File: src/rtl/clock_monitor.sv
// Divided-clock monitor: synchronises clk_in, strobes its rising edges,
// measures the period in clk cycles and tracks lock/loss status.
module clock_monitor #(
  parameter int WIDTH      = 8,
  parameter int EXP_PERIOD = 10,
  parameter int TOL        = 1,
  parameter int LOCK_CNT   = 4,
  parameter int TIMEOUT    = 40
) (
  input  logic             clk,
  input  logic             rst_n,
  input  logic             clk_in,
  output logic             rise_stb,
  output logic [WIDTH-1:0] period,
  output logic             period_vld,
  output logic             locked,
  output logic             lost
);

  typedef enum logic [1:0] {
    IDLE,
    ACQ,
    LOCK,
    LOST
  } state_t;

  localparam int LO_I = (EXP_PERIOD > TOL) ? EXP_PERIOD - TOL : 0;
  localparam int HI_I = EXP_PERIOD + TOL;

  localparam logic [WIDTH-1:0] CNT_MAX = '1;
  localparam logic [WIDTH-1:0] LO      = WIDTH'(LO_I);
  localparam logic [WIDTH-1:0] HI      = WIDTH'(HI_I);
  localparam logic [WIDTH-1:0] TMO     = WIDTH'(TIMEOUT);
  localparam logic [WIDTH-1:0] ONE     = WIDTH'(1);
  localparam logic [3:0]       LOCK_N  = 4'(LOCK_CNT);

  logic             s1;
  logic             s2;
  logic             s3;
  logic             rise;
  logic [WIDTH-1:0] cnt;
  logic             seen;
  logic             seen_nxt;
  logic [3:0]       good_cnt;
  logic [3:0]       good_nxt;
  logic [3:0]       good_inc;
  logic             meas;
  logic             good;
  logic             tmo;
  state_t           state;
  state_t           state_nxt;

  always_ff @(posedge clk or negedge rst_n) begin
    if (!rst_n) begin
      s1 <= 1'b0;
      s2 <= 1'b0;
      s3 <= 1'b0;
    end else begin
      s1 <= clk_in;
      s2 <= s1;
      s3 <= s2;
    end
  end

  assign rise = s2 & ~s3;

  always_ff @(posedge clk or negedge rst_n) begin
    if (!rst_n) begin
      cnt <= '0;
    end else if (rise) begin
      cnt <= ONE;
    end else if (cnt != CNT_MAX) begin
      cnt <= cnt + ONE;
    end
  end

  // seen is cleared on entry to LOST, so any rise with seen set is a period
  assign meas     = rise & seen;
  assign good     = meas & (cnt >= LO) & (cnt <= HI);
  assign tmo      = ~rise & (cnt == TMO);
  assign good_inc = good_cnt + 4'd1;

  always_ff @(posedge clk or negedge rst_n) begin
    if (!rst_n) begin
      state <= IDLE;
    end else begin
      state <= state_nxt;
    end
  end

  always_comb begin
    state_nxt = state;
    unique case (state)
      IDLE: begin
        if (rise) begin
          state_nxt = ACQ;
        end else if (tmo) begin
          state_nxt = LOST;
        end
      end
      ACQ: begin
        if (good && good_inc == LOCK_N) begin
          state_nxt = LOCK;
        end else if (tmo) begin
          state_nxt = LOST;
        end
      end
      LOCK: begin
        if (meas && !good) begin
          state_nxt = ACQ;
        end else if (tmo) begin
          state_nxt = LOST;
        end
      end
      LOST: begin
        if (rise) begin
          state_nxt = ACQ;
        end
      end
      default: state_nxt = IDLE;
    endcase
  end

  always_comb begin
    good_nxt = good_cnt;
    seen_nxt = seen;
    unique case (1'b1)
      (state_nxt == LOST): begin
        good_nxt = 4'd0;
        seen_nxt = 1'b0;
      end
      rise: begin
        seen_nxt = 1'b1;
        if (good && state == ACQ) begin
          good_nxt = good_inc;
        end else if (!good) begin
          good_nxt = 4'd0;
        end
      end
      default: ;
    endcase
  end

  always_ff @(posedge clk or negedge rst_n) begin
    if (!rst_n) begin
      good_cnt <= 4'd0;
      seen     <= 1'b0;
    end else begin
      good_cnt <= good_nxt;
      seen     <= seen_nxt;
    end
  end

  always_ff @(posedge clk or negedge rst_n) begin
    if (!rst_n) begin
      rise_stb   <= 1'b0;
      period     <= '0;
      period_vld <= 1'b0;
    end else begin
      rise_stb   <= rise;
      period_vld <= meas;
      if (meas) begin
        period <= cnt;
      end
    end
  end

  always_comb begin
    locked = (state == LOCK);
    lost   = (state == LOST);
  end

endmodule
File: config.mk
export PLATFORM = asap7
export DESIGN_NAME = clock_monitor
export DESIGN_NICKNAME = d
export VERILOG_FILES = /design/src/rtl/clock_monitor.sv
export SDC_FILE = /design/constraint.sdc
export NUM_CORES = 1
export LEC_CHECK = 0
export BUFFER_PORTS_ARGS = -buffer_cell BUFx2_ASAP7_75t_R
export CAP_MARGIN = 20
export CORE_MARGIN = 1
export CORE_UTILIZATION = 52
export CORNER = WC
export CTS_CLUSTER_SIZE = 20
export DETAILED_ROUTE_END_ITERATION = 12
export MAX_ROUTING_LAYER = M5
export PLACE_DENSITY = 0.7
export RECOVER_POWER = 50
export SLEW_MARGIN = 20
export SYNTH_ARGS = -nofsm -noshare
export SYNTH_HDL_FRONTEND = slang
export SYNTH_SLANG_ARGS = --single-unit
File: constraint.sdc
# times in ps, capacitances in fF
create_clock -name clk -period 1182 [get_ports clk]
set_clock_uncertainty 5 [all_clocks]
set_input_delay 0 -clock clk [delete_from_list [all_inputs] [get_ports clk]]
set_output_delay 0 -clock clk [all_outputs]
set_load 2 [all_outputs]
==> run_summary.xml, run 1 <==
<?xml version="1.0" encoding="UTF-8"?>
<metrics>
  <group name="place">
    <metric name="post-place-cells" unit="">216</metric>
    <metric name="io_port_bufs" unit="">14</metric>
    <metric name="placement.setup.worst_slack" unit="ps">685</metric>
    <metric name="place_area" unit="µm²">23.5</metric>
    <metric name="gp_congestion" unit="">0.513</metric>
    <metric name="dp.final_hpwl" unit="µm">229</metric>
  </group>
  <group name="routing">
    <metric name="ratio_of_routed_vias_to_standard_cells" unit="">5.72</metric>
    <metric name="drtAntennaViolNets" unit="">0</metric>
    <metric name="dr_wl_m3" unit="µm">152</metric>
    <metric name="first_iter_violations" unit="">31</metric>
    <metric name="wirelength" unit="µm">305</metric>
    <metric name="drt_pass1_iterations" unit="">2</metric>
    <metric name="wl_m2" unit="µm">119</metric>
    <metric name="wl_m4" unit="µm">21</metric>
    <metric name="via_count" unit="">1299</metric>
    <metric name="routedWlPerCell" unit="µm">1.34</metric>
    <metric name="drcViolationCount" unit="">0</metric>
  </group>
  <group name="critical_path">
    <metric name="worstSetupPathType" unit="">reg -&gt; reg</metric>
    <metric name="worst-endpoint-arrival" unit="ps">551</metric>
    <metric name="crit_fanout" unit="">18</metric>
    <metric name="worstReg2RegStart" unit="">s3</metric>
    <metric name="worstReg2RegEnd" unit="">good_cnt[3]</metric>
    <metric name="reg2regPathDepth" unit="">6</metric>
    <metric name="worst_setup_path_start_kind" unit="">register</metric>
    <metric name="regToRegSetupSlack" unit="ps">685</metric>
    <metric name="critPathCaptureType" unit="">register</metric>
    <metric name="worstPathRequired" unit="ps">1236</metric>
  </group>
  <group name="synth">
    <metric name="syn-instance-count" unit="">135</metric>
    <metric name="syn_area" unit="µm²">20.3</metric>
    <metric name="yosys.area_share.xor_xnor" unit="%">4.02</metric>
    <metric name="ys_dominant_reg_cell" unit="">DFFASRHQNx1_ASAP7_75t_R</metric>
    <metric name="synth.lib_cells_used.distinct" unit="">31</metric>
    <metric name="synth_area_per_cell" unit="µm²">0.151</metric>
    <metric name="synth_compound_gate_area_share" unit="%">17.2</metric>
    <metric name="synth_seq_area_share" unit="%">52.2</metric>
    <metric name="yosys_warnings" unit="">1</metric>
    <metric name="ys_async_sr_fraction" unit="%">100</metric>
    <metric name="synthSimpleGateAreaFrac" unit="%">19.0</metric>
    <metric name="area_share_of_fa_ha_maj_cells_after_synthesis" unit="%">0</metric>
    <metric name="synth_comb_area_leader" unit="">simple AND/OR/NAND/NOR gates</metric>
    <metric name="synth_seq_cells" unit="">28</metric>
  </group>
  <group name="timing">
    <metric name="setup_ws" unit="ps">685</metric>
    <metric name="grt_setup_unrepaired" unit="">false</metric>
    <metric name="fmax" unit="MHz">2010</metric>
    <metric name="post-route-min-period" unit="ps">497</metric>
    <metric name="final_worst_hold_slack" unit="ps">3.14</metric>
    <metric name="timing.final.hold_violations" unit="">0</metric>
    <metric name="final_min_period_over_clock_period" unit="%">42.1</metric>
    <metric name="timing.setup.tns" unit="ps">0</metric>
    <metric name="worstMarginPinSlew" unit="ps">219</metric>
    <metric name="setup_viol" unit="">0</metric>
    <metric name="relSlewSlack" unit="%">31.4</metric>
    <metric name="slew_viol_final" unit="">0</metric>
  </group>
  <group name="cells_and_area">
    <metric name="final_layout_size_suffix_gt1_share" unit="%">27.9</metric>
    <metric name="n_fill_cell" unit="">203</metric>
    <metric name="fin_util" unit="%">65.9</metric>
    <metric name="number_of_diodes" unit="">0</metric>
    <metric name="syn_to_final_growth" unit="%">19.6</metric>
    <metric name="multi_input_comb_area" unit="µm²">8.18</metric>
    <metric name="finish.instance_area" unit="µm²">24.3</metric>
    <metric name="seq_area" unit="µm²">10.6</metric>
    <metric name="finish.net_count" unit="">187</metric>
    <metric name="layout.cells.non_filler" unit="">227</metric>
  </group>
  <group name="power_and_ir_drop">
    <metric name="power_share_of_the_sequential_group" unit="%">51.5</metric>
    <metric name="power.share.clock" unit="%">19.3</metric>
    <metric name="power_leakage" unit="nW">220</metric>
    <metric name="power_switching" unit="µW">16.1</metric>
    <metric name="intPower" unit="µW">30.0</metric>
    <metric name="power.switching_fraction" unit="%">34.7</metric>
    <metric name="p_comb_share" unit="%">29.2</metric>
    <metric name="finalPower" unit="µW">46.3</metric>
    <metric name="vdd.ir_drop.worst" unit="V">0.000559</metric>
    <metric name="power_per_cell_area" unit="nW/µm²">1910</metric>
  </group>
  <group name="clock_network">
    <metric name="clockBufferDepth" unit="">2</metric>
    <metric name="cts-htree-levels" unit="">1</metric>
    <metric name="clk_latency" unit="ps">78</metric>
    <metric name="clock_buffers_created_by_tritoncts" unit="">3</metric>
    <metric name="tritoncts" unit="">done</metric>
    <metric name="clkSlewWorstSetupHoldPaths" unit="ps">75</metric>
    <metric name="cts_root_buffer" unit="">BUFx2_ASAP7_75t_R</metric>
    <metric name="cts_sinks" unit="">28</metric>
  </group>
  <group name="floorplanning">
    <metric name="start_util" unit="%">55.1</metric>
    <metric name="die_w" unit="µm">8.25</metric>
    <metric name="overall_die_area" unit="µm²">68.1</metric>
    <metric name="pin_count" unit="">15</metric>
    <metric name="row_count" unit="">22</metric>
    <metric name="core-area" unit="µm²">36.9</metric>
    <metric name="die_height" unit="µm">8.25</metric>
  </group>
  <group name="global_routing">
    <metric name="grt_max_degree" unit="">29</metric>
    <metric name="global_route.usage.total" unit="%">7.67</metric>
    <metric name="grt_first_pass_wirelength" unit="µm">518</metric>
    <metric name="first_global_vias" unit="">1194</metric>
    <metric name="gr-total-overflow" unit="">0</metric>
  </group>
  <group name="worst_hold_path">
    <metric name="hold_class" unit="">in -&gt; async</metric>
  </group>
  <group name="outcome">
    <metric name="result_of_the_run" unit="">finished clean</metric>
  </group>
  <group name="flow_run">
    <metric name="timing.max_cap.violations" unit="">0</metric>
  </group>
</metrics>
==> synth_stat cells (2+ instances only) <==
cell	number	share of area [%]
XOR2x2_ASAP7_75t_R	2	1.6
OR4x1_ASAP7_75t_R	2	1.0
NOR2x1_ASAP7_75t_R	4	1.7
OR2x2_ASAP7_75t_R	2	0.86
NAND2x1_ASAP7_75t_R	10	4.3
AO22x1_ASAP7_75t_R	2	1.3
OA21x2_ASAP7_75t_R	10	5.0
AND3x1_ASAP7_75t_R	6	2.6
AO21x1_ASAP7_75t_R	7	3.0
AND4x1_ASAP7_75t_R	2	1.0
BUFx2_ASAP7_75t_R	4	1.4
AOI211x1_ASAP7_75t_R	2	1.7
DFFASRHQNx1_ASAP7_75t_R	28	52
INVx1_ASAP7_75t_R	24	5.2
AND2x2_ASAP7_75t_R	4	1.7
AND5x1_ASAP7_75t_R	2	1.1
OR3x1_ASAP7_75t_R	5	2.2
OAI21x1_ASAP7_75t_R	3	1.7
XNOR2x2_ASAP7_75t_R	2	1.6
AOI21x1_ASAP7_75t_R	3	1.7
==> routing by layer <==
layer  vias up  share of wire, %  global-route usage (%)
M1         506                 -                       -
M2         719                39                    13.3
M3          63                50                    11.7
M4          11               6.9                    1.41
M5           0               3.6                    2.32
M6           0                 0                       -
M7           -                 0                       -
==> state kept, by name, summed over array words and instances, names as in the netlist, 2 cells and up <==
register / count
cnt: 8
good_cnt: 4
period: 8
state: 2
==> power by group through the flow <==
| stage | sequential [mW] | combinational [mW] | clock [mW] |
|---|---|---|---|
| 6_report | 0.0239 | 0.0135 | 0.00892 |
| 5_1_grt | 0.0241 | 0.0142 | 0.00974 |
| 4_1_cts | 0.0239 | 0.0136 | 0.00903 |
| 3_5_place_dp | 0.0244 | 0.0132 | 0 |
| 3_3_place_gp | 0.0244 | 0.0131 | 0 |
| 2_1_floorplan | 0.0239 | 0.0106 | 0 |
==> layout by cell type (no fill, tap or decap), types with 3 or more instances in the layout <==
| cell type | netlist | layout |
|---|---|---|
| AO21x1_ASAP7_75t_R | 7 | 7 |
| INVx1_ASAP7_75t_R | 24 | 25 |
| AND2x2_ASAP7_75t_R | 4 | 4 |
| DFFASRHQNx1_ASAP7_75t_R | 28 | 28 |
| AND3x1_ASAP7_75t_R | 6 | 6 |
| OAI21x1_ASAP7_75t_R | 3 | 3 |
| AOI21x1_ASAP7_75t_R | 3 | 3 |
| BUFx2_ASAP7_75t_R | 4 | 24 |
| OR3x1_ASAP7_75t_R | 5 | 5 |
| NOR2x1_ASAP7_75t_R | 4 | 4 |
| OA21x2_ASAP7_75t_R | 10 | 10 |
| TIEHIx1_ASAP7_75t_R | 1 | 28 |
| NAND2x1_ASAP7_75t_R | 10 | 10 |
==> cell families after synthesis <==
logic type,count (synthesis)
AND/OR/NAND/NOR,41
AO/OA/AOI/OAI,30
buffers and inverters,30
flip-flops,28
XOR/XNOR,5
other,1
==> worst max-delay path, cell delays in order, from the launching register on <==
cell,delay [ps]
DFFASRHQNx1_ASAP7_75t_R,126
INVx1_ASAP7_75t_R,30
OR3x1_ASAP7_75t_R,52
INVx1_ASAP7_75t_R,103
AND4x1_ASAP7_75t_R,81
AO211x2_ASAP7_75t_R,44
AO22x1_ASAP7_75t_R,38
==> worst max path at each step <==
stage	endpoint	start	cells after the start	slack, ps
6_report	good_cnt[3]	s3	6	685
5_1_grt	good_cnt[3]	s3	6	663
4_1_cts	good_cnt[3]	s3	6	681
3_5_place_dp	good_cnt[3]	s3	6	685
3_3_place_gp	good_cnt[3]	s3	6	692
2_1_floorplan	cnt[4]	cnt[2]	6	714
==> final cells by class <==
cell class,instances,share of cell area (%)
Clock buffer,3,0.900
Clock inverter,1,0.300
Inverter,26,4.86
Multi-Input combinational cell,76,33.7
Sequential cell,28,43.7
Tap cell,44,5.28
Tie cell,28,5.04
Timing Repair Buffer,21,6.30
==> what timing repair did <==
| item | CTS | global route |
|---|---|---|
| gates resized for setup | 0 | 0 |
| setup buffers | 0 | 0 |
| hold endpoints to repair | 29 | 0 |
| hold buffers | 7 | 0 |
No activity file was read; power rests on OpenSTA's default activity.
==> run 2: changes to the inputs <==
- clock period: 1182 -> 490 ps (I/O delays scaled with it)
==> run_summary.xml, run 2 (synthesis results as in run 1) <==
<?xml version="1.0" encoding="UTF-8"?>
<metrics>
  <group name="global_routing">
    <metric name="m4_routing_resource_usage_after_global_routing" unit="%">1.66</metric>
    <metric name="global_route.usage.total" unit="%">7.87</metric>
    <metric name="grt_use_m3" unit="%">11.8</metric>
    <metric name="grt_max_degree" unit="">29</metric>
    <metric name="m2_usage_grt" unit="%">14.1</metric>
    <metric name="grt_first_pass_wirelength" unit="µm">530</metric>
    <metric name="gr-total-overflow" unit="">0</metric>
    <metric name="first_global_vias" unit="">1201</metric>
    <metric name="grt-busiest-layer" unit="">M2</metric>
  </group>
  <group name="floorplanning">
    <metric name="row_count" unit="">22</metric>
    <metric name="start_util" unit="%">55.1</metric>
    <metric name="overall_die_area" unit="µm²">68.1</metric>
    <metric name="core-area" unit="µm²">36.9</metric>
    <metric name="pin_count" unit="">15</metric>
    <metric name="die_height" unit="µm">8.25</metric>
    <metric name="die_w" unit="µm">8.25</metric>
  </group>
  <group name="timing">
    <metric name="worstMarginPinSlew" unit="ps">184</metric>
    <metric name="grt_setup_unrepaired" unit="">false</metric>
    <metric name="post-route-min-period" unit="ps">461</metric>
    <metric name="final_min_period_over_clock_period" unit="%">94.1</metric>
    <metric name="slew_viol_final" unit="">0</metric>
    <metric name="final_worst_hold_slack" unit="ps">2.94</metric>
    <metric name="fmax" unit="MHz">2170</metric>
    <metric name="timing.final.hold_violations" unit="">0</metric>
    <metric name="timing.setup.tns" unit="ps">0</metric>
    <metric name="relSlewSlack" unit="%">42.6</metric>
    <metric name="setup_viol" unit="">0</metric>
  </group>
  <group name="critical_path">
    <metric name="worstPathCellList" unit="">BUFx2, AND5x1, AND4x1, AO21x1, AO211x2, AO22x1</metric>
    <metric name="crit_fanout" unit="">7</metric>
    <metric name="regToRegSetupSlack" unit="ps">29</metric>
    <metric name="worst-endpoint-arrival" unit="ps">508</metric>
    <metric name="critPathCaptureType" unit="">register</metric>
    <metric name="cp_slowest_cell" unit="">DFFASRHQNx1_ASAP7_75t_R</metric>
    <metric name="worst_setup_path_start_kind" unit="">register</metric>
    <metric name="critical_path.n_buffers_inverters" unit="">1</metric>
    <metric name="worstPathRequired" unit="ps">536</metric>
    <metric name="worstSetupPathType" unit="">reg -&gt; reg</metric>
    <metric name="crit_path_leading_delay_family" unit="">simple AND/OR/NAND/NOR gates</metric>
    <metric name="worst_path_largest_cell_delay" unit="ps">102</metric>
  </group>
  <group name="clock_network">
    <metric name="cts_sinks" unit="">28</metric>
    <metric name="cts-htree-levels" unit="">1</metric>
    <metric name="clockBufferDepth" unit="">2</metric>
    <metric name="tritoncts" unit="">done</metric>
    <metric name="clkSlewWorstSetupHoldPaths" unit="ps">75</metric>
    <metric name="clk_latency" unit="ps">78</metric>
    <metric name="cts_setup_buffers" unit="">0</metric>
    <metric name="clock_buffers_created_by_tritoncts" unit="">3</metric>
    <metric name="cts_root_buffer" unit="">BUFx2_ASAP7_75t_R</metric>
  </group>
  <group name="routing">
    <metric name="via_count" unit="">1329</metric>
    <metric name="drcViolationCount" unit="">0</metric>
    <metric name="first_iter_violations" unit="">11</metric>
    <metric name="ratio_of_routed_vias_to_standard_cells" unit="">5.63</metric>
    <metric name="wirelength" unit="µm">318</metric>
    <metric name="drtAntennaViolNets" unit="">0</metric>
    <metric name="drt_pass1_iterations" unit="">2</metric>
    <metric name="routedWlPerCell" unit="µm">1.35</metric>
  </group>
  <group name="cells_and_area">
    <metric name="seq_area" unit="µm²">10.6</metric>
    <metric name="reg_top3" unit="">cnt x8, period x8, good_cnt x4</metric>
    <metric name="final_layout_size_suffix_gt1_share" unit="%">31.3</metric>
    <metric name="number_of_diodes" unit="">0</metric>
    <metric name="syn_to_final_growth" unit="%">22.8</metric>
    <metric name="n_fill_cell" unit="">208</metric>
    <metric name="mostFrequentLayoutCells" unit="">BUFx2_ASAP7_75t_R (33), DFFASRHQNx1_ASAP7_75t_R (28), TIEHIx1_ASAP7_75t_R (28), INVx1_ASAP7_75t_R (25)</metric>
    <metric name="finish.net_count" unit="">196</metric>
    <metric name="leading_cell_type_in_the_layout_fill_and_taps_excluded" unit="">BUFx2_ASAP7_75t_R</metric>
    <metric name="multi_input_comb_area" unit="µm²">8.18</metric>
  </group>
  <group name="power_and_ir_drop">
    <metric name="intPower" unit="µW">74.2</metric>
    <metric name="p_comb_share" unit="%">33.0</metric>
    <metric name="vdd.ir_drop.worst" unit="V">0.00145</metric>
    <metric name="power.switching_fraction" unit="%">34.7</metric>
    <metric name="power_leakage" unit="nW">232</metric>
    <metric name="power_per_cell_area" unit="nW/µm²">4570</metric>
    <metric name="power_switching" unit="µW">39.6</metric>
    <metric name="power_share_of_the_sequential_group" unit="%">48.2</metric>
    <metric name="power.share.clock" unit="%">18.8</metric>
  </group>
  <group name="place">
    <metric name="dp.final_hpwl" unit="µm">237</metric>
    <metric name="gp_congestion" unit="">0.509</metric>
    <metric name="io_port_bufs" unit="">14</metric>
  </group>
  <group name="worst_hold_path">
    <metric name="hold_class" unit="">in -&gt; async</metric>
  </group>
  <group name="flow_run">
    <metric name="timing.max_cap.violations" unit="">0</metric>
  </group>
  <group name="outcome">
    <metric name="result_of_the_run" unit="">finished clean</metric>
  </group>
</metrics>
==> run 2: worst min-delay path, stage by stage <==
cell,delay (ps)
BUFx2_ASAP7_75t_R,19
BUFx2_ASAP7_75t_R,23
BUFx2_ASAP7_75t_R,22
BUFx2_ASAP7_75t_R,85
==> run 2: through the flow <==
step           area, µm²  std cells  util (%)  setup slack, ps  power (mW)
6_report            25.0        236      67.7             28.9       0.114
5_1_grt             25.0        236      67.7             14.3       0.118
4_1_cts             25.0        236      67.7             28.8       0.115
3_5_place_dp        24.2        225      65.5             36.9      0.0932
3_3_place_gp        24.2        225      65.5             44.6      0.0924
2_1_floorplan       21.5        162         -             22.2      0.0831
==> run 2: path summary, 6_finish.rpt <==
path / from / endpoint / depth (start not counted)
max in group asynchronous: rst_n / state[1] / 4
worst min-delay path: rst_n / period_vld / 4
worst max register to register: cnt[4] / good_cnt[3] / 6
min in group clk: clk_in / s1 / 5
worst min register to register: s1 / s2 / 1
worst max-delay path: cnt[4] / good_cnt[3] / 6
==> run 2: per-layer routing <==
metal	wire, µm	vias up
M1	-	524
M2	123	745
M3	162	52
M4	24	8
M5	7	0
M6	0	0
M7	0	-
==> run 2: cell type report <==
type,count,area share (%)
clock buffer,3,0.876
clock inverter,1,0.292
inverter,26,4.73
multi-input combinational,76,32.8
sequential,28,42.5
tap,44,5.14
tie,28,4.91
timing repair buffer,30,8.76
==> run 2: power groups by stage <==
stage / Sequential (mW) / Clock, mW / Combinational [mW]
floorplan: 0.0577 / 0 / 0.0254
global route: 0.0554 / 0.0232 / 0.0396
CTS: 0.0550 / 0.0222 / 0.0379
global placement: 0.0561 / 0 / 0.0363
detailed placement: 0.0563 / 0 / 0.0369
finish: 0.0550 / 0.0215 / 0.0376
==> run 2: repair_timing <==
item,in CTS,in global routing
gates resized for setup,0,0
endpoints found under the hold margin,29,0
hold buffers,7,0
==> run 3: changes to the inputs <==
==> constraint.sdc (replaced) <==
# times in ps, capacitances in fF
create_clock -name clk -period 490 [get_ports clk]
set_clock_uncertainty 5 [all_clocks]
set_input_delay 49 -clock clk [delete_from_list [all_inputs] [get_ports clk]]
set_output_delay 49 -clock clk [all_outputs]
set_load 2 [all_outputs]
==> run_summary.xml, run 3 (synthesis results as in run 1) <==
<?xml version="1.0" encoding="UTF-8"?>
<metrics>
  <group name="outcome">
    <metric name="result_of_the_run" unit="">finished clean</metric>
  </group>
  <group name="cells_and_area">
    <metric name="finish.net_count" unit="">192</metric>
    <metric name="number_of_diodes" unit="">0</metric>
    <metric name="finish.instance_area" unit="µm²">24.6</metric>
    <metric name="syn_to_final_growth" unit="%">21.1</metric>
    <metric name="leading_cell_type_in_the_layout_fill_and_taps_excluded" unit="">BUFx2_ASAP7_75t_R</metric>
    <metric name="reg_top3" unit="">cnt x8, period x8, good_cnt x4</metric>
    <metric name="final_layout_size_suffix_gt1_share" unit="%">29.3</metric>
    <metric name="mostFrequentLayoutCells" unit="">BUFx2_ASAP7_75t_R (29), DFFASRHQNx1_ASAP7_75t_R (28), TIEHIx1_ASAP7_75t_R (28), INVx1_ASAP7_75t_R (25), NAND2x1_ASAP7_75t_R (11)</metric>
  </group>
  <group name="timing">
    <metric name="timing.setup.tns" unit="ps">0</metric>
    <metric name="final_min_period_over_clock_period" unit="%">94.5</metric>
    <metric name="post-route-min-period" unit="ps">463</metric>
    <metric name="relSlewSlack" unit="%">42.5</metric>
    <metric name="worstMarginPinSlew" unit="ps">184</metric>
    <metric name="grt_setup_unrepaired" unit="">false</metric>
    <metric name="timing.final.hold_violations" unit="">0</metric>
    <metric name="slew_viol_final" unit="">0</metric>
    <metric name="setup_viol" unit="">0</metric>
    <metric name="fmax" unit="MHz">2160</metric>
  </group>
  <group name="routing">
    <metric name="drcViolationCount" unit="">0</metric>
    <metric name="first_iter_violations" unit="">21</metric>
    <metric name="dr_wl_m3" unit="µm">162</metric>
    <metric name="ratio_of_routed_vias_to_standard_cells" unit="">5.69</metric>
    <metric name="via_count" unit="">1319</metric>
    <metric name="routedWlPerCell" unit="µm">1.36</metric>
    <metric name="wl_m4" unit="µm">22</metric>
    <metric name="drtAntennaViolNets" unit="">0</metric>
    <metric name="wirelength" unit="µm">315</metric>
    <metric name="drt_pass1_iterations" unit="">2</metric>
    <metric name="wl_m2" unit="µm">121</metric>
  </group>
  <group name="critical_path">
    <metric name="critPathCaptureType" unit="">register</metric>
    <metric name="reg2regPathDepth" unit="">6</metric>
    <metric name="worst-endpoint-arrival" unit="ps">509</metric>
    <metric name="regToRegSetupSlack" unit="ps">27</metric>
    <metric name="worstPathRequired" unit="ps">536</metric>
    <metric name="crit_fanout" unit="">7</metric>
    <metric name="worst_setup_path_start_kind" unit="">register</metric>
    <metric name="worstReg2RegEnd" unit="">good_cnt[3]</metric>
    <metric name="worstReg2RegStart" unit="">cnt[4]</metric>
    <metric name="worstSetupPathType" unit="">reg -&gt; reg</metric>
  </group>
  <group name="clock_network">
    <metric name="holdBufCountCts" unit="">3</metric>
    <metric name="clkSlewWorstSetupHoldPaths" unit="ps">75</metric>
    <metric name="tritoncts" unit="">done</metric>
    <metric name="cts_root_buffer" unit="">BUFx2_ASAP7_75t_R</metric>
    <metric name="cts_setup_buffers" unit="">0</metric>
    <metric name="cts-htree-levels" unit="">1</metric>
    <metric name="clockBufferDepth" unit="">2</metric>
    <metric name="cts_sinks" unit="">28</metric>
    <metric name="clock_buffers_created_by_tritoncts" unit="">3</metric>
    <metric name="clk_latency" unit="ps">78</metric>
    <metric name="post_cts_resized" unit="">0</metric>
  </group>
  <group name="place">
    <metric name="place_area" unit="µm²">24.2</metric>
    <metric name="dp.final_hpwl" unit="µm">237</metric>
    <metric name="io_port_bufs" unit="">14</metric>
    <metric name="gp_congestion" unit="">0.509</metric>
  </group>
  <group name="power_and_ir_drop">
    <metric name="vdd.ir_drop.worst" unit="V">0.00144</metric>
    <metric name="power_per_cell_area" unit="nW/µm²">4610</metric>
    <metric name="power_leakage" unit="nW">227</metric>
    <metric name="finalPower" unit="µW">114</metric>
  </group>
  <group name="floorplanning">
    <metric name="row_count" unit="">22</metric>
    <metric name="die_w" unit="µm">8.25</metric>
    <metric name="overall_die_area" unit="µm²">68.1</metric>
    <metric name="core-area" unit="µm²">36.9</metric>
    <metric name="pin_count" unit="">15</metric>
    <metric name="die_height" unit="µm">8.25</metric>
    <metric name="start_util" unit="%">55.1</metric>
  </group>
  <group name="worst_hold_path">
    <metric name="min-delay-start" unit="">clk_in</metric>
    <metric name="hold_class" unit="">in -&gt; reg</metric>
    <metric name="timing.hold.worst_endpoint" unit="">s1</metric>
    <metric name="worstHoldPathCells" unit="">3</metric>
  </group>
  <group name="global_routing">
    <metric name="grt-busiest-layer" unit="">M2</metric>
    <metric name="grt_first_pass_wirelength" unit="µm">530</metric>
    <metric name="grt_max_degree" unit="">29</metric>
    <metric name="global_route.usage.total" unit="%">7.86</metric>
    <metric name="gr-total-overflow" unit="">0</metric>
    <metric name="grt_use_m3" unit="%">11.8</metric>
    <metric name="m2_usage_grt" unit="%">14.1</metric>
    <metric name="first_global_vias" unit="">1199</metric>
    <metric name="m4_routing_resource_usage_after_global_routing" unit="%">1.66</metric>
  </group>
  <group name="flow_run">
    <metric name="timing.max_cap.violations" unit="">0</metric>
  </group>
</metrics>
==> run 3: cell count changes in the layout (fill, tap and decap cells not counted), sizes merged <==
cell and change:
BUF -4
==> run 3: power breakdown <==
| part | switching, mW | leakage, nW | internal, mW |
|---|---|---|---|
| clock network | 0.0157 | 3.89 | 0.00576 |
| logic | 0.0187 | 160 | 0.0183 |
| registers | 0.00498 | 63.8 | 0.0499 |
| total | 0.0394 | 227 | 0.0739 |
==> run 3: worst max-delay path by stage <==
stage / start / slack [ps] / end / depth (start not counted)
6_report: cnt[4] / 27 / good_cnt[3] / 6
5_1_grt: cnt[4] / 14 / good_cnt[3] / 6
4_1_cts: cnt[4] / 29 / good_cnt[3] / 6
3_5_place_dp: cnt[0] / 37 / cnt[4] / 6
3_3_place_gp: cnt[0] / 45 / cnt[4] / 6
2_1_floorplan: cnt[2] / 22 / cnt[4] / 6
==> run 3: critical path, stage by stage (launching register included) <==
cell	delay [ps]
DFFASRHQNx1_ASAP7_75t_R	103
BUFx2_ASAP7_75t_R	42
AND5x1_ASAP7_75t_R	90
AND4x1_ASAP7_75t_R	69
AO21x1_ASAP7_75t_R	38
AO211x2_ASAP7_75t_R	50
AO22x1_ASAP7_75t_R	39
==> run 3: metrics by stage <==
step	hold slack [ps]	instances	utilization, %	worst slack [ps]
2_1_floorplan	15.8	162	-	22.2
4_1_cts	3.97	232	66.9	28.8
3_3_place_gp	51.0	225	65.5	44.6
5_1_grt	2.01	232	66.7	13.7
6_report	5.91	232	66.7	27.1
3_5_place_dp	51.1	225	65.5	36.9
==> run 3: area by class of cell <==
type,count,area (µm²)
inverters,26,1.18
clock buffers,3,0.219
repair buffers,26,1.90
multi-input cells,76,8.12
well taps,44,1.28
flip-flops and latches,28,10.6
clock inverters,1,0.0729
tie cells,28,1.22
fillers,210,12.3
==> run 3: metal layers <==
| layer | part of all wire (%) | vias up |
|---|---|---|
| M1 | - | 516 |
| M2 | 38 | 751 |
| M3 | 51 | 44 |
| M4 | 7.0 | 8 |
| M5 | 2.2 | 0 |
| M6 | 0 | 0 |
| M7 | 0 | - |
